Note: the PDK is modified. The flow below ran on ASAP7 with modified .lib files, in which the cells' delays, pin capacitances and power were randomly rescaled. The results are therefore not those of the original ASAP7. The other PDK files (.lef, .gds, wire RC) are unchanged.

<file path="src/rtl/seq_gen_ctrl.sv">
// rtl/seq_gen_ctrl.sv - restartable ring/Johnson pattern sequencer with pause, stop and run length
// Johnson mode is compiled in only when SEQ_GEN_JOHNSON_EN is defined.
module seq_gen_ctrl #(
  parameter int WIDTH = 4,
  parameter int CNT_W = 8,
  parameter logic [WIDTH-1:0] RESET_PATTERN = {1'b1, {(WIDTH-1){1'b0}}}
) (
  input  logic             clk,
  input  logic             rst_n,
  input  logic             start,
  input  logic             mode,
  input  logic             dir,
  input  logic [WIDTH-1:0] seed,
  input  logic [CNT_W-1:0] steps,
  input  logic             pause,
  input  logic             stop,
  output logic [WIDTH-1:0] q,
  output logic [CNT_W-1:0] cnt,
  output logic             busy,
  output logic             done,
  output logic             step_strobe
);

  typedef enum logic [1:0] {S_IDLE, S_RUN, S_DONE} state_t;

  state_t           state_q, state_d;
  logic [WIDTH-1:0] pat_q, pat_d;
  logic [CNT_W-1:0] cnt_q, cnt_d;
  logic             mode_q, mode_d;
  logic             dir_q, dir_d;
  logic             strobe_q, strobe_d;
  logic [WIDTH-1:0] shifted;

  // The bit entering the pattern is inverted in Johnson mode; mode_q is
  // constant 0 in a ring-only build, so the inversion folds away.
  always_comb begin
    if (dir_q) begin
      shifted = {pat_q[WIDTH-2:0], pat_q[WIDTH-1] ^ mode_q};
    end else begin
      shifted = {pat_q[0] ^ mode_q, pat_q[WIDTH-1:1]};
    end
  end

  always_comb begin
    state_d  = state_q;
    pat_d    = pat_q;
    cnt_d    = cnt_q;
    mode_d   = mode_q;
    dir_d    = dir_q;
    strobe_d = 1'b0;
    case (state_q)
      S_IDLE, S_DONE: begin
        if (start) begin
`ifdef SEQ_GEN_JOHNSON_EN
          mode_d = mode;
`else
          mode_d = mode & 1'b0;
`endif
          pat_d   = (!mode_d && (seed == '0)) ? RESET_PATTERN : seed;
          cnt_d   = steps;
          dir_d   = dir;
          state_d = S_RUN;
        end
      end
      S_RUN: begin
        if (stop) begin
          state_d = S_DONE;
        end else if (!pause) begin
          pat_d    = shifted;
          strobe_d = 1'b1;
          // A zero count means free-run: it stays at zero until stop.
          if (cnt_q != '0) begin
            cnt_d = cnt_q - 1'b1;
            if (cnt_q == CNT_W'(1)) state_d = S_DONE;
          end
        end
      end
      default: state_d = S_IDLE;
    endcase
  end

  always_ff @(posedge clk or negedge rst_n) begin
    if (!rst_n) begin
      state_q  <= S_IDLE;
      pat_q    <= RESET_PATTERN;
      cnt_q    <= '0;
      mode_q   <= 1'b0;
      dir_q    <= 1'b0;
      strobe_q <= 1'b0;
    end else begin
      state_q  <= state_d;
      pat_q    <= pat_d;
      cnt_q    <= cnt_d;
      mode_q   <= mode_d;
      dir_q    <= dir_d;
      strobe_q <= strobe_d;
    end
  end

  assign q           = pat_q;
  assign cnt         = cnt_q;
  assign busy        = (state_q == S_RUN);
  assign done        = (state_q == S_DONE);
  assign step_strobe = strobe_q;

endmodule

</file>
<file path="config.mk">
export PLATFORM = asap7
export DESIGN_NAME = seq_gen_ctrl
export DESIGN_NICKNAME = d
export VERILOG_FILES = /design/src/rtl/seq_gen_ctrl.sv
export SDC_FILE = /design/constraint.sdc
export NUM_CORES = 1
export LEC_CHECK = 0
export ABC_AREA = 1
export BUFFER_PORTS_ARGS = -buffer_cell BUFx2_ASAP7_75t_R
export CAP_MARGIN = 10
export CORE_MARGIN = 3
export CORE_UTILIZATION = 54
export CORNER = TC
export DETAILED_ROUTE_END_ITERATION = 16
export GPL_TIMING_DRIVEN = 0
export HOLD_SLACK_MARGIN = 8.0
export PLACE_DENSITY_LB_ADDON = 0.05
export SYNTH_ARGS = -nofsm -noshare
export SYNTH_HDL_FRONTEND = slang
export SYNTH_SLANG_ARGS = --single-unit
export TC_NLDM_LIB_FILES = /design/modified/asap7sc7p5t_AO_RVT_TT_nldm_211120.lib /design/modified/asap7sc7p5t_INVBUF_RVT_TT_nldm_220122.lib /design/modified/asap7sc7p5t_OA_RVT_TT_nldm_211120.lib /design/modified/asap7sc7p5t_SIMPLE_RVT_TT_nldm_211120.lib /design/modified/asap7sc7p5t_SEQ_RVT_TT_nldm_220123.lib
</file>
<file path="constraint.sdc">
# times in ps, capacitances in fF
create_clock -name clk -period 247 [get_ports clk]
set_input_delay 24.7 -clock clk [delete_from_list [all_inputs] [get_ports clk]]
set_output_delay 24.7 -clock clk [all_outputs]
set_load 1 [all_outputs]
</file>
<file path="asap7_excerpts/config.mk">
# From asap7/config.mk (excerpt)
# The design's config.mk overrides what is set with ?=.
export DONT_USE_CELLS          = *x1p*_ASAP7* *xp*_ASAP7*
export DONT_USE_CELLS          += SDF* ICG*
export MIN_ROUTING_LAYER       ?= M2
export MIN_CLK_ROUTING_LAYER   ?= M4
export MAX_ROUTING_LAYER       ?= M7
</file>
<file path="asap7_excerpts/tech.lef">
# From asap7/lef/asap7_tech_1x_201209.lef (excerpt)
LAYER M2
  TYPE ROUTING ;
  DIRECTION HORIZONTAL ;
  WIDTH 0.018 ;
  PITCH 0.045 0.036 ;
END M2
LAYER M3
  TYPE ROUTING ;
  DIRECTION VERTICAL ;
  PITCH 0.036 ;
  WIDTH 0.018 ;
END M3
LAYER M4
  TYPE ROUTING ;
  DIRECTION HORIZONTAL ;
  PITCH 0.048 ;
  WIDTH 0.024 ;
END M4
LAYER M5
  TYPE ROUTING ;
  DIRECTION VERTICAL ;
  PITCH 0.048 ;
  WIDTH 0.024 ;
END M5
LAYER M6
  TYPE ROUTING ;
  DIRECTION HORIZONTAL ;
  PITCH 0.064 ;
  WIDTH 0.032 ;
END M6
LAYER M7
  TYPE ROUTING ;
  DIRECTION VERTICAL ;
  PITCH 0.064 ;
  WIDTH 0.032 ;
  TYPE ROUTING ;
  DIRECTION VERTICAL ;
END M7
# From asap7/lef/asap7sc7p5t_28_R_1x_220121a.lef (excerpt)
SITE asap7sc7p5t
  CLASS CORE ;
  SIZE 0.054 BY 0.270 ;
END asap7sc7p5t
</file>
<file path="asap7_excerpts/setRC.tcl">
# From asap7/setRC.tcl (excerpt)
# Resistance in kohm and capacitance in fF, per um of wire. Final timing uses extracted values instead.
set_layer_rc -layer M2 -resistance 4.62311E-02 -capacitance 1.84542E-01
set_layer_rc -layer M3 -resistance 3.63251E-02 -capacitance 1.53955E-01
set_layer_rc -layer M4 -resistance 2.03083E-02 -capacitance 1.89434E-01
set_layer_rc -layer M5 -resistance 1.93005E-02 -capacitance 1.71593E-01
set_layer_rc -layer M6 -resistance 1.18619E-02 -capacitance 1.76146E-01
set_layer_rc -layer M7 -resistance 1.25311E-02 -capacitance 1.47030E-01
set_wire_rc -signal -resistance 3.23151E-02 -capacitance 1.73323E-01
set_wire_rc -clock -resistance 5.13971E-02 -capacitance 1.44549E-01
</file>
<file path="asap7_excerpts/modified/cells.lib">
/* Modified .lib (not the original ASAP7 values) */
/* An excerpt, not the whole library; the values are the modified ones that the flow read. It holds,
   for a selection of cell families, the type with the most total area after synthesis (run 1). Some
   cells of the worst setup path after layout (run 1) are included. Some of that path's arcs have
   their delay table, with only the index points near the path's slews and loads. The other tables
   are samples, cut to their first index points. Units and nominal conditions, the same in each
   file, are given once. Everything else is left out. */
/* /design/modified/asap7sc7p5t_AO_RVT_TT_nldm_211120.lib (modified) */
library (asap7sc7p5t_AO_RVT_TT_nldm_211120) {
  delay_model : table_lookup;
  capacitive_load_unit (1,ff);
  leakage_power_unit : "1pW";
  time_unit : "1ps";
  voltage_unit : "1V";
  input_threshold_pct_fall : 50;
  input_threshold_pct_rise : 50;
  nom_voltage : 0.7;
  output_threshold_pct_fall : 50;
  output_threshold_pct_rise : 50;
  slew_lower_threshold_pct_fall : 10;
  slew_lower_threshold_pct_rise : 10;
  slew_upper_threshold_pct_fall : 90;
  slew_upper_threshold_pct_rise : 90;
  lu_table_template (delay_template_7x7_x1) {
    variable_1 : input_net_transition;
    variable_2 : total_output_net_capacitance;
  }
  cell (AOI21x1_ASAP7_75t_R) {
    area : 0.11664;
    leakage_power () {
      value : 208.213;
    }
    pin (Y) {
      direction : output;
      function : "(!A1 * !B) + (!A2 * !B)";
      timing () {
        related_pin : "A1";
        timing_sense : negative_unate;
        timing_type : combinational;
        cell_rise (delay_template_7x7_x1) {
          index_1 ("5, 10, 20");
          index_2 ("0.36, 0.72");
          values ( \
            "6.57919, 7.80958", \
            "7.58344, 8.80216", \
            "9.08184, 10.549" \
          );
        }
      }
    }
    pin (A1) {
      direction : input;
      capacitance : 0.845515;
      rise_capacitance : 0.835111;
      fall_capacitance : 0.845515;
    }
    pin (A2) {
      direction : input;
      capacitance : 0.7321;
      rise_capacitance : 0.7321;
      fall_capacitance : 0.731473;
    }
    pin (B) {
      direction : input;
      capacitance : 0.862121;
      rise_capacitance : 0.862121;
      fall_capacitance : 0.860624;
    }
  }
}
/* /design/modified/asap7sc7p5t_INVBUF_RVT_TT_nldm_220122.lib (modified) */
library (asap7sc7p5t_INVBUF_RVT_TT_nldm_211120) {
  lu_table_template (delay_template_7x7_x1) {
    variable_1 : input_net_transition;
    variable_2 : total_output_net_capacitance;
  }
  cell (BUFx3_ASAP7_75t_R) {
    area : 0.08748;
    leakage_power () {
      value : 372.438;
    }
    pin (Y) {
      direction : output;
      function : "A";
      timing () {
        related_pin : "A";
        timing_sense : positive_unate;
        timing_type : combinational;
        cell_fall (delay_template_7x7_x1) {
          index_1 ("5, 10, 20");
          index_2 ("1.44, 2.88");
          values ( \
            "18.6362, 21.1307", \
            "20.5328, 23.0344", \
            "24.6652, 27.1448" \
          );
        }
      }
    }
    pin (A) {
      direction : input;
      capacitance : 0.661069;
      rise_capacitance : 0.661069;
      fall_capacitance : 0.661044;
    }
  }
  cell (BUFx6f_ASAP7_75t_R) {
    area : 0.1458;
    pin (Y) {
      direction : output;
      function : "A";
      timing () {
        related_pin : "A";
        timing_sense : positive_unate;
        timing_type : combinational;
        cell_fall (delay_template_7x7_x1) {
          index_1 ("20, 40");
          index_2 ("2.88, 5.76");
          values ( \
            "23.8116, 26.2964", \
            "30.5465, 33.1546" \
          );
        }
      }
    }
    pin (A) {
      direction : input;
      capacitance : 1.26301;
      rise_capacitance : 1.26177;
      fall_capacitance : 1.26301;
    }
  }
  cell (INVx1_ASAP7_75t_R) {
    area : 0.04374;
    leakage_power () {
      value : 67.5296;
    }
    pin (Y) {
      direction : output;
      function : "!A";
      timing () {
        related_pin : "A";
        timing_sense : negative_unate;
        timing_type : combinational;
        cell_rise (delay_template_7x7_x1) {
          index_1 ("5, 10, 20");
          index_2 ("0.72, 1.44");
          values ( \
            "8.42672, 12.0063", \
            "10.6132, 14.1714", \
            "14.1437, 18.6277" \
          );
        }
      }
    }
    pin (A) {
      direction : input;
      capacitance : 0.483544;
      rise_capacitance : 0.483544;
      fall_capacitance : 0.483325;
    }
  }
}
/* /design/modified/asap7sc7p5t_OA_RVT_TT_nldm_211120.lib (modified) */
library (asap7sc7p5t_OA_RVT_TT_nldm_211120) {
  lu_table_template (delay_template_7x7_x1) {
    variable_1 : input_net_transition;
    variable_2 : total_output_net_capacitance;
  }
  power_lut_template (power_template_7x7_x1) {
    variable_1 : input_transition_time;
    variable_2 : total_output_net_capacitance;
  }
  cell (OAI21x1_ASAP7_75t_R) {
    area : 0.11664;
    leakage_power () {
      value : 204.524;
    }
    pin (Y) {
      direction : output;
      function : "(!A1 * !A2) + (!B)";
      timing () {
        related_pin : "A1";
        timing_sense : negative_unate;
        timing_type : combinational;
        cell_rise (delay_template_7x7_x1) {
          index_1 ("5, 10");
          index_2 ("0.72, 1.44, 2.88");
          values ( \
            "8.47191, 10.8087, 15.4465", \
            "9.71585, 12.0761, 16.7432" \
          );
        }
      }
      internal_power () {
        related_pin : "B";
        when : "(!A1 * A2)";
        rise_power (power_template_7x7_x1) {
          index_1 ("5, 10, 20");
          index_2 ("0.72, 1.44");
          values ( \
            "0.326415, 0.329921", \
            "0.316908, 0.323257", \
            "0.312776, 0.314631" \
          );
        }
      }
    }
    pin (A1) {
      direction : input;
      capacitance : 0.867672;
      rise_capacitance : 0.867672;
      fall_capacitance : 0.855699;
    }
    pin (A2) {
      direction : input;
      capacitance : 0.742948;
      rise_capacitance : 0.742948;
      fall_capacitance : 0.742889;
    }
    pin (B) {
      direction : input;
      capacitance : 0.975538;
      rise_capacitance : 0.973869;
      fall_capacitance : 0.975538;
    }
  }
}
/* /design/modified/asap7sc7p5t_SIMPLE_RVT_TT_nldm_211120.lib (modified) */
library (asap7sc7p5t_SIMPLE_RVT_TT_nldm_211120) {
  lu_table_template (delay_template_7x7_x1) {
    variable_1 : input_net_transition;
    variable_2 : total_output_net_capacitance;
  }
  power_lut_template (power_template_7x7_x1) {
    variable_1 : input_transition_time;
    variable_2 : total_output_net_capacitance;
  }
  cell (AND2x2_ASAP7_75t_R) {
    area : 0.08748;
    leakage_power () {
      value : 190.228;
    }
    pin (Y) {
      direction : output;
      function : "(A * B)";
      timing () {
        related_pin : "A";
        timing_sense : positive_unate;
        timing_type : combinational;
        cell_rise (delay_template_7x7_x1) {
          index_1 ("5, 10");
          index_2 ("1.44, 2.88");
          values ( \
            "15.1086, 17.8946", \
            "16.0504, 18.828" \
          );
        }
      }
    }
    pin (A) {
      direction : input;
      capacitance : 0.376994;
      rise_capacitance : 0.376994;
      fall_capacitance : 0.36668;
    }
    pin (B) {
      direction : input;
      capacitance : 0.410531;
      rise_capacitance : 0.410299;
      fall_capacitance : 0.410531;
    }
  }
  cell (NAND2x1_ASAP7_75t_R) {
    area : 0.08748;
    leakage_power () {
      value : 142.327;
    }
    pin (Y) {
      direction : output;
      function : "(!A) + (!B)";
      timing () {
        related_pin : "A";
        timing_sense : negative_unate;
        timing_type : combinational;
        cell_rise (delay_template_7x7_x1) {
          index_1 ("5, 10");
          index_2 ("0.72, 1.44, 2.88");
          values ( \
            "11.5186, 14.8088, 21.2263", \
            "13.4227, 16.8209, 23.217" \
          );
        }
      }
    }
    pin (A) {
      direction : input;
      capacitance : 0.871361;
      rise_capacitance : 0.871361;
      fall_capacitance : 0.839494;
    }
    pin (B) {
      direction : input;
      capacitance : 0.871491;
      rise_capacitance : 0.870182;
      fall_capacitance : 0.871491;
    }
  }
  cell (NOR2x1_ASAP7_75t_R) {
    area : 0.08748;
    leakage_power () {
      value : 166.587;
    }
    pin (Y) {
      direction : output;
      function : "(!A * !B)";
      internal_power () {
        related_pin : "B";
        rise_power (power_template_7x7_x1) {
          index_1 ("5, 10");
          index_2 ("0.72, 1.44, 2.88");
          values ( \
            "0.234923, 0.239528, 0.242836", \
            "0.227475, 0.23456, 0.236525" \
          );
        }
      }
    }
    pin (A) {
      direction : input;
      capacitance : 0.89121;
      rise_capacitance : 0.857731;
      fall_capacitance : 0.89121;
    }
    pin (B) {
      direction : input;
      capacitance : 0.90529;
      rise_capacitance : 0.90529;
      fall_capacitance : 0.903092;
    }
  }
  cell (NOR2x2_ASAP7_75t_R) {
    area : 0.1458;
    pin (Y) {
      direction : output;
      function : "(!A * !B)";
      timing () {
        related_pin : "A";
        timing_sense : negative_unate;
        timing_type : combinational;
        cell_fall (delay_template_7x7_x1) {
          index_1 ("40, 80");
          index_2 ("2.88, 5.76, 11.52");
          values ( \
            "18.4047, 23.5148, 31.7449", \
            "24.581, 31.6981, 42.6713" \
          );
        }
      }
    }
    pin (A) {
      direction : input;
      capacitance : 1.7184;
      rise_capacitance : 1.65775;
      fall_capacitance : 1.7184;
    }
    pin (B) {
      direction : input;
      capacitance : 1.82524;
      rise_capacitance : 1.82524;
      fall_capacitance : 1.81873;
    }
  }
  cell (OR3x1_ASAP7_75t_R) {
    area : 0.08748;
    leakage_power () {
      value : 134.35;
    }
    pin (Y) {
      direction : output;
      function : "(A) + (B) + (C)";
      timing () {
        related_pin : "A";
        timing_sense : positive_unate;
        timing_type : combinational;
        cell_rise (delay_template_7x7_x1) {
          index_1 ("5, 10");
          index_2 ("0.72, 1.44, 2.88");
          values ( \
            "13.5708, 16.6923, 22.6243", \
            "15.28, 18.3956, 24.337" \
          );
        }
      }
    }
    pin (A) {
      direction : input;
      capacitance : 0.556018;
      rise_capacitance : 0.556018;
      fall_capacitance : 0.554047;
    }
    pin (B) {
      direction : input;
      capacitance : 0.519878;
      rise_capacitance : 0.509238;
      fall_capacitance : 0.519878;
    }
    pin (C) {
      direction : input;
      capacitance : 0.520147;
      rise_capacitance : 0.508515;
      fall_capacitance : 0.520147;
    }
  }
  cell (TIEHIx1_ASAP7_75t_R) {
    area : 0.04374;
    leakage_power () {
      value : 1.69229;
    }
    pin (H) {
      direction : output;
      function : "1";
    }
  }
  cell (XOR2x2_ASAP7_75t_R) {
    area : 0.16038;
    leakage_power () {
      value : 327.834;
    }
    pin (Y) {
      direction : output;
      function : "(A * !B) + (!A * B)";
      timing () {
        related_pin : "A";
        timing_sense : positive_unate;
        timing_type : combinational;
        when : "!B";
        cell_rise (delay_template_7x7_x1) {
          index_1 ("5, 10, 20");
          index_2 ("1.44, 2.88");
          values ( \
            "22.3974, 26.1959", \
            "23.5703, 27.3662", \
            "25.7451, 29.5233" \
          );
        }
      }
    }
    pin (A) {
      direction : input;
      capacitance : 0.709044;
      rise_capacitance : 0.646143;
      fall_capacitance : 0.709044;
    }
    pin (B) {
      direction : input;
      capacitance : 0.748464;
      rise_capacitance : 0.748464;
      fall_capacitance : 0.742539;
    }
  }
}
/* /design/modified/asap7sc7p5t_SEQ_RVT_TT_nldm_220123.lib (modified) */
library (asap7sc7p5t_SEQ_RVT_TT_nldm_220123) {
  lu_table_template (delay_template_7x7) {
    variable_1 : input_net_transition;
    variable_2 : total_output_net_capacitance;
  }
  power_lut_template (passive_power_template_7x1) {
    variable_1 : input_transition_time;
  }
  cell (DFFASRHQNx1_ASAP7_75t_R) {
    area : 0.37908;
    leakage_power () {
      value : 314.525;
    }
    pin (QN) {
      direction : output;
      function : "IQN";
      timing () {
        related_pin : "CLK";
        timing_sense : non_unate;
        timing_type : rising_edge;
        cell_rise (delay_template_7x7) {
          index_1 ("20, 40");
          index_2 ("1.44, 2.88, 5.76");
          values ( \
            "67.1094, 76.4024, 91.7747", \
            "73.1733, 82.4781, 97.8549" \
          );
        }
      }
    }
    pin (CLK) {
      direction : input;
      capacitance : 0.398093;
      rise_capacitance : 0.398093;
      fall_capacitance : 0.396543;
      internal_power () {
        when : "(!D * !RESETN * !SETN * !QN)";
        rise_power (passive_power_template_7x1) {
          index_1 ("5, 10");
          values ( \
            "0.336438, 0.332776" \
          );
        }
      }
    }
    pin (D) {
      direction : input;
      capacitance : 0.483044;
      rise_capacitance : 0.483044;
      fall_capacitance : 0.480529;
    }
    pin (RESETN) {
      direction : input;
      capacitance : 0.636219;
      rise_capacitance : 0.636219;
      fall_capacitance : 0.634099;
    }
    pin (SETN) {
      direction : input;
      capacitance : 0.928327;
      rise_capacitance : 0.926426;
      fall_capacitance : 0.928327;
    }
    ff (IQN,IQNN) {
      clear : "!SETN";
      clocked_on : "CLK";
      next_state : "!D";
      preset : "!RESETN";
    }
  }
}
</file>
# results with the modified .lib
Yosys cells after proc, flatten, opt, wreduce, memory -nomap -nowiden
Index checks and enable logic that the tools add are counted.

$add $sub $neg: 1. Equality and inequality tests: 10. Reductions and logical operators: 9. Mux-type cells: 20.

Operators with widths (number): 8-bit two-way mux (4); 4-bit two-way mux (5); 8-bit one-hot mux with 2 select lines (1); 2-bit two-way mux (5); 8-bit by 1-bit equality test with 1-bit output (second input constant) (1); 4-bit one-hot mux with 2 select lines (1); 4-bit AND reduction (2); 8-bit nonzero test (1); 8-bit by 1-bit subtractor with 8-bit output (second input constant) (1); 2-bit inequality test (second input constant) (3); 3-bit by 2-bit inequality test with 1-bit output (second input constant) (2); 5-bit AND reduction (1); 4-bit zero test (1); 2-bit one-hot mux with 2 select lines (1); 1-bit two-way mux (3); 3-bit inequality test (second input constant) (1); 2-bit by 1-bit equality test with 1-bit output (second input constant) (1); 2-bit equality test (second input constant) (1); 2-bit zero test (1); 2-bit by 1-bit inequality test with 1-bit output (second input constant) (1); 2-bit AND reduction (1); 2-bit nonzero test (1); 2-bit OR reduction (1).

Output and inout bits: 15. Input bits: 19. Logic and storage cells: 45. Register bits after elaboration: 16.

Depth between registers and ports, before layout
Gate-level depths: netlist (run 1).

Depth after elaboration: 6. Depth in mapped cells: 8. Mapped depth without buffers: 7.

Worst setup path before layout (run 1)
No wires, ideal clock.

Path type: reg2reg. From: register state_q[0]. To: register cnt_q[7], in the netlist cnt[7]. Period minus slack after synthesis: 231.0 ps. Cell stages (with the launch flop): 8. Arrival time: 204.0 ps. Slack: 16.0 ps. Path buffers: 1. Data required time: 220.0 ps. Library setup time: 27.0 ps. Path through: DFFASRHQNx1 INVx2 AND3x1 AOI21x1 BUFx6f INVx4 NAND2x1 OAI21x1.

Word-level cells in the longest chain between the ends: 4. Elaborated cells between the ends (all ways): 11. Those cells by class: eq/ne: 6; mux: 1; reduce/logical: 4.

Ends and longest elaborated chain: start: declaration (RTL line 26) `state_t state_q, state_d;`; start signal: assignment (RTL line 91) `state_q <= state_d;`; 2-bit equality test or 2-bit zero test (tied branches) (RTL line 51) `case (state_q)`; 2-bit OR reduction (RTL line 51); 2-bit inequality test (no source line) or 2-bit nonzero test (tied branches); 5-bit AND reduction (no source line); end signal: assignment (RTL line 93) `cnt_q <= cnt_d;`; end: declaration (RTL line 28) `logic [CNT_W-1:0] cnt_q, cnt_d;`.

Parallel ways exist; a longest one is shown, timed or not. A chain may end at the register's enable or synchronous reset.

Final worst setup path (run 1)
From: register state_q[0]. To: output busy.

Word-level cells in the longest chain between the ends: 1.

Ends and longest elaborated chain: 2-bit by 1-bit equality test with 1-bit output (RTL line 102) `assign busy = (state_q == S_RUN);`; end: declaration (RTL line 19) `output logic busy,`.

No other way between the ends.

The excerpt's cells in the synthesized netlist (run 1)
Cells by type: DFFASRHQNx1 (number 16, area of all instances 6.065 um2); OAI21x1 (number 20, area of all instances 2.333 um2); NOR2x1 (number 17, area of all instances 1.487 um2); AOI21x1 (number 11, area of all instances 1.283 um2); NAND2x1 (number 14, area of all instances 1.225 um2); AND2x2 (number 11, area of all instances 0.962 um2); INVx1 (number 13, area of all instances 0.569 um2); XOR2x2 (number 2, area of all instances 0.321 um2); BUFx3 (number 2, area of all instances 0.175 um2); BUFx6f (number 1, area of all instances 0.146 um2); NOR2x2 (number 1, area of all instances 0.146 um2); OR3x1 (number 1, area of all instances 0.087 um2); TIEHIx1 (number 1, area of all instances 0.044 um2); types not in the excerpt (9) (number 31, area of all instances 2.989 um2); total (number 141, area of all instances 17.831 um2).

Slew, load and delay along the final worst setup path (run 1)
Loads are pin plus wire capacitance. Wire resistance can move a delay away from a plain table lookup.

Path type: reg2out. Launch clock arrival: 49.0 ps.

Arc by arc: DFFASRHQNx1 (arc CLK to QN, edge in and out rise to rise, input wire delay 0.0 ps, slew at the input 32.1 ps, fanout 4, output load 4.45 fF, arc delay 88.2 ps); NOR2x2 (arc A to Y, edge in and out rise to fall, input wire delay 0.5 ps, slew at the input 59.5 ps, fanout 5, output load 5.54 fF, arc delay 26.8 ps); BUFx6f (arc A to Y, edge in and out fall to fall, input wire delay 0.5 ps, slew at the input 29.4 ps, fanout 6, output load 5.02 fF, arc delay 28.6 ps); BUFx3 (arc A to Y, edge in and out fall to fall, input wire delay 1.0 ps, slew at the input 13.1 ps, fanout 1, output load 1.27 fF, arc delay 21.5 ps).

Arrival time: 216.2 ps. Data required time: 222.3 ps. Slack: 6.1 ps.

# results with the modified .lib
==> impl_metrics.yaml, run 1 <==
clock_tree:
  htreeDepth: 1
  cts_root_buf: "BUFx2"
  clk_latency_ps: 49
  clock_path_buffers: 2
  clk_pin_slew_ps: 32
  tritoncts: "done"
  cts_sinks: 16
  numCtsBuffers: 3
setup_path:
  max_stage_delay_ps: 88
  worstSetupPathType: "reg2out"
  cp_data_arrival_time_ps: 216
  crit_path_cell_trace: "NOR2x2, BUFx6f, BUFx3"
  worstPathRequired_ps: 222
  crit_buf_inv: 2
  crit_family: "flip-flops"
  end_kind: "primary output"
  critPathLaunchType: "flip-flop"
  timing.rr.start: "state_q[0]"
  path_max_fanout: 6
  crit_slowest_cell: "DFFASRHQNx1"
  crit_start: "state_q[0]"
sta:
  setup_violations: 0
  slew_headroom_pct: 76.2
  layout_min_cycle_time_ps: 241
  timing.hold.ws_ps: 10.5
  clock_skew_ps: 3.91
  worst_pin_slew_ps: 76.3
  rsz0062_at_grt: "true"
  hold_viol: 0
  setup_ws_ps: 6.05
  slew_viol_final: 0
  fin_crit_sh_pct: 97.5
  fmax_mhz: 4150
grt:
  grt_pass1_wl_um: 673
  overflow: 0
  grt_max_degree: 17
  grt_usage_pct: 3.79
  grt_pass1_vias: 1445
finish:
  final_nets: 244
  areaGrowthSynthToFinish_pct: 40.1
  fin_util_pct: 81.6
  insertedDiodeCount: 0
  drive_gt1_share_pct: 44.6
  design_area_um2: 25.0
  layoutNonFillerInstCount: 264
route:
  drc: 0
  wl_per_cell_um: 1.66
  ant_nets: 0
  wirelength_um: 439
  first_pass_iters: 2
  vias: 1526
  initialDrtViolationCount: 28
  via_per_inst: 5.78
synth:
  synth.top_cell.area_share_pct: 34.0
  ys_top_cells_by_area: "DFFASRHQNx1 (34%), OAI21x1 (13%), NOR2x1 (8.3%)"
  synth-warning-count: 1
  syn_inst: 141
  synth_area_um2: 17.8
  yosys.area.top_type: "DFFASRHQNx1"
  seq_area_frac_synth_pct: 34.0
  ys_seq_elements: 16
  yosys.cell_types.count: 22
  synth_flop_cell: "DFFASRHQNx1"
  synth-async-reset-ratio_pct: 100
  syn_avg_cell_area_um2: 0.126
placement:
  gp_congestion: 0.488
  place_ws_ps: -3.95
  portBuffers: 32
  placed_cell_area_um2: 22.0
  dp_hpwl_um: 342
  numPlacedInstances: 228
power_and_ir_drop:
  intPower_mw: 0.426
  clkPwrFrac_pct: 7.5
  power.density_nw_per_um2: 28300
  leakagePower_nw: 27.5
  peakVddDrop_uv: 18600
  power.switching_mw: 0.281
  pwr-share-seq_pct: 27.2
  swShare_pct: 39.8
  pwr-share-comb_pct: 65.3
worst_hold_path:
  holdCritPathClass: "in2async"
job:
  maxCapViolCount: 0
floorplan:
  fp.coreArea_um2: 30.6
  die_area_um2: 138
  ioPinCount: 34
  die_x_um: 11.7
  fp.dieH_um: 11.7
  start_util_pct: 58.2
  rows: 20
status:
  status: "completed"
## area by class of cell
type                    count  area, um2
plain buffers               6      0.671
clock buffers               4      0.394
fillers                   139       5.64
inverters                  19      0.962
multi-input cells          99       10.2
flip-flops and latches     16       6.07
well taps                  40       1.17
tie cells                  16      0.700
repair buffers             64       4.83
## per-stage QoR
stage / total power [mW] / TNS, ps
4_1_cts: 0.679 / 0
6_report: 0.708 / 0
3_3_place_gp: 0.599 / -0.457
2_1_floorplan: 0.520 / 0
5_1_grt: 0.738 / -0.802
3_5_place_dp: 0.606 / -7.37
## registers in the layout, indices dropped and copies added (netlist names)
| name | cells |
|---|---|
| step_strobe | 1 |
| dir_q | 1 |
| q | 4 |
| cnt | 8 |
| state_q | 2 |
## worst register-to-register path, delay by kind of cell, from the launching register on
| family | cells | stage delay (ps) |
|---|---|---|
| AO/OA/AOI/OAI | 2 | 45 |
| flip-flops | 1 | 88 |
| AND/OR/NAND/NOR | 1 | 27 |
| buffers and inverters | 2 | 59 |
## cells in the final DEF, fill, tap and decap left out, drive strengths merged
cell	instances
BUF	74
OAI21	20
INV	19
NOR2	18
DFFASRHQN	16
TIEHI	16
NAND2	15
AND2	11
AOI21	11
AO21	6
AOI22	5
AND3	5
OA21	5
XOR2	2
OR3	1
## cells by family (layout without fill, tap and decap cells)
| group | after synthesis | in the layout | share of synthesized area, % |
|---|---|---|---|
| XOR/XNOR | 2 | 2 | 1.80 |
| buffers and inverters | 25 | 93 | 8.59 |
| AO/OA/AOI/OAI | 47 | 47 | 30.2 |
| other | 1 | 16 | 0.245 |
| flip-flops | 16 | 16 | 34.0 |
| AND/OR/NAND/NOR | 50 | 50 | 25.2 |
## per-layer routing
metal  global-route usage, %  routed length [um]
M5                      2.04                  35
M7                         0                   0
M3                      7.55                 215
M4                      1.74                  46
M6                         0                   0
M2                      7.23                 141
## timing repair
action                                  4_1_cts  5_1_grt
resized for setup                             2        3
pin swaps                                     1        2
endpoints found under the hold margin        30        1
endpoints found under the setup margin        8        8
hold buffers                                 21        1
setup buffers                                 3        7
## synth_stat cells, types with 2 or more instances
cell,count
AO21x1,6
OA21x2,5
BUFx3,2
INVx2,5
OAI21x1,20
INVx1,13
XOR2x2,2
AOI22x1,5
AOI21x1,11
DFFASRHQNx1,16
AND3x1,5
BUFx2,2
NOR2x1,17
NAND2x1,14
AND2x2,11
## worst paths after layout
check	to	slack, ps	cells past startpoint
min	q[1]	10	3
min reg2reg	q[2]	73	3
min in group clk	cnt[0]	16	5
max reg2reg	cnt[5]	8	5
max in group asynchronous	q[3]	186	3
max	busy	6	3
## power by group through the flow
stage	logic, mW	registers (mW)	clock network, mW
4_1_cts	0.433	0.193	0.0531
2_1_floorplan	0.328	0.193	0
6_report	0.462	0.193	0.0528
3_3_place_gp	0.403	0.196	0
3_5_place_dp	0.409	0.197	0
5_1_grt	0.487	0.195	0.0549
(Power assumes the default switching activity.)
==> inputs of run 2 (changes only) <==
==> constraint.sdc (replaced) <==
# times in ps, capacitances in fF
create_clock -name clk -period 247 [get_ports clk]
set_input_delay 0 -clock clk [delete_from_list [all_inputs] [get_ports clk]]
set_output_delay 0 -clock clk [all_outputs]
set_load 1 [all_outputs]
# results with the modified .lib
==> run 2 against run 1 <==
Against the previous run:
- non-clock buffer count is 14 higher
- final cell count is 5.3% higher
- global-route usage is 0.26 points higher
- worst hold slack worse by 0.76 ps
- wire length is 8.7% higher
- cell area is 3.5% higher
- worst setup slack better by 3.6 ps
- via count is 5.8% higher
- critical path depth is 3 higher
- clock-buffer cell count stayed put
- clock power is 0.9% higher
- critical path type is now reg2reg
- largest cell class unchanged
==> impl_metrics.yaml, run 2 (synthesis results as in run 1) <==
floorplan:
  fp.dieH_um: 11.7
  rows: 20
  die_x_um: 11.7
  ioPinCount: 34
  start_util_pct: 58.2
  fp.coreArea_um2: 30.6
  die_area_um2: 138
grt:
  m2_usage_pct: 8.00
  busiest_layer: "M3"
  use_m4_pct: 1.79
  overflow: 0
  grt_max_degree: 17
  grt_pass1_wl_um: 728
  grt_pass1_vias: 1509
  grt_usage_pct: 4.06
  grtUsagem3_pct: 8.36
clock_tree:
  cts_root_buf: "BUFx2"
  clock_path_buffers: 2
  clk_pin_slew_ps: 32
  clk_latency_ps: 50
  htreeDepth: 1
  tritoncts: "done"
  numCtsBuffers: 3
  cts_sinks: 16
finish:
  final_cell_mix: "BUFx2 (77), OAI21x1 (20), NOR2x1 (17), DFFASRHQNx1 (16), TIEHIx1 (16)"
  final_nets: 258
  areaGrowthSynthToFinish_pct: 45.0
  insertedDiodeCount: 0
  fillCellCount: 138
  layout_commonest_cell: "BUFx2"
  layoutNonFillerInstCount: 278
  drive_gt1_share_pct: 47.9
  largest_reg_flops: 8
job:
  maxCapViolCount: 0
sta:
  timing.hold.ws_ps: 9.73
  layout_min_cycle_time_ps: 237
  fmax_mhz: 4210
  tns_ps: 0
  setup_violations: 0
  fin_crit_sh_pct: 96.1
  slew_headroom_pct: 76.1
  hold_viol: 0
  worst_pin_slew_ps: 76.3
  slew_viol_final: 0
  setup_ws_ps: 9.66
  clock_skew_ps: 3.94
worst_hold_path:
  holdCritPathClass: "in2reg"
power_and_ir_drop:
  peakVddDrop_uv: 15700
  leakagePower_nw: 28.5
  power.density_nw_per_um2: 27400
placement:
  gp_congestion: 0.488
  numPlacedInstances: 228
  dp_hpwl_um: 342
  place_ws_ps: -3.95
  portBuffers: 32
route:
  wirelength_um: 477
  drc: 0
  initialDrtViolationCount: 28
  via_per_inst: 5.81
  wl_per_cell_um: 1.72
  ant_nets: 0
  vias: 1615
  first_pass_iters: 2
setup_path:
  max_stage_delay_ps: 91
  path_max_fanout: 8
  cp_data_arrival_time_ps: 267
  end_kind: "flip-flop"
  worstSetupPathType: "reg2reg"
  cp_common_cell: "OAI21x1"
  worstPathRequired_ps: 277
  crit_path_cell_trace: "NOR2x2, NAND2x2, AOI21x1, BUFx6f, OAI21x1, OAI21x1"
  critPathLaunchType: "flip-flop"
  crit_slowest_cell: "DFFASRHQNx1"
  regToRegSetupSlack_ps: 10
status:
  status: "completed"
-- run 2: metrics by stage --
stage | util (%) | area, um2 | power [mW]
after floorplan | - | 18.5 | 0.520
after global placement | 71.8 | 22.0 | 0.599
after detailed placement | 71.8 | 22.0 | 0.606
after CTS | 83.2 | 25.5 | 0.691
after global routing | 84.4 | 25.9 | 0.739
final | 84.4 | 25.9 | 0.708
-- run 2: final timing paths --
kind,from,endpoint,cells after the start
worst max register to register,state_q[0],cnt[5],6
max in group asynchronous,rst_n,q[3],5
worst min-delay path,dir,dir_q,5
worst min register to register,cnt[3],cnt[3],3
min in group asynchronous,rst_n,q[1],5
worst max-delay path,state_q[0],cnt[5],6
-- run 2: what timing repair did --
item / 4_1_cts / 5_1_grt
setup endpoints to repair: 7 / 7
setup buffers: 2 / 4
hold endpoints to repair: 32 / 0
cloned: 0 / 0
gates resized for setup: 0 / 1
hold buffers: 40 / 0
pin swaps: 0 / 2
-- run 2: final cells by class --
type	instances	area, um2	area share [%]
multi-input cells	99	10.2	39.4
plain buffers	6	0.612	2.37
well taps	40	1.17	4.51
clock buffers	4	0.394	1.52
repair buffers	78	5.77	22.3
flip-flops and latches	16	6.07	23.5
inverters	19	0.948	3.67
tie cells	16	0.700	2.71
-- run 2: power by group --
group          total (mW)  leakage, nW  internal [mW]  switching (mW)
clock              0.0533        0.807         0.0294          0.0240
sequential          0.193         3.00          0.161          0.0324
combinational       0.461         24.7          0.233           0.229
total               0.708         28.5          0.423           0.285
-- run 2: metal layers --
metal | routed length, um | vias up | share of wire [%]
M1 | - | 632 | -
M7 | 0 | - | 0
M2 | 152 | 844 | 32
M6 | 0 | 0 | 0
M4 | 60 | 23 | 13
M3 | 234 | 116 | 49
M5 | 29 | 0 | 6.1
-- run 2: critical path, delay by kind of cell (launching register included) --
| family | cells | cell delay [ps] |
|---|---|---|
| and+or+nand+nor | 2 | 42 |
| buffers and inverters | 1 | 25 |
| DFF | 1 | 91 |
| AOI/OAI and AO/OA | 3 | 58 |
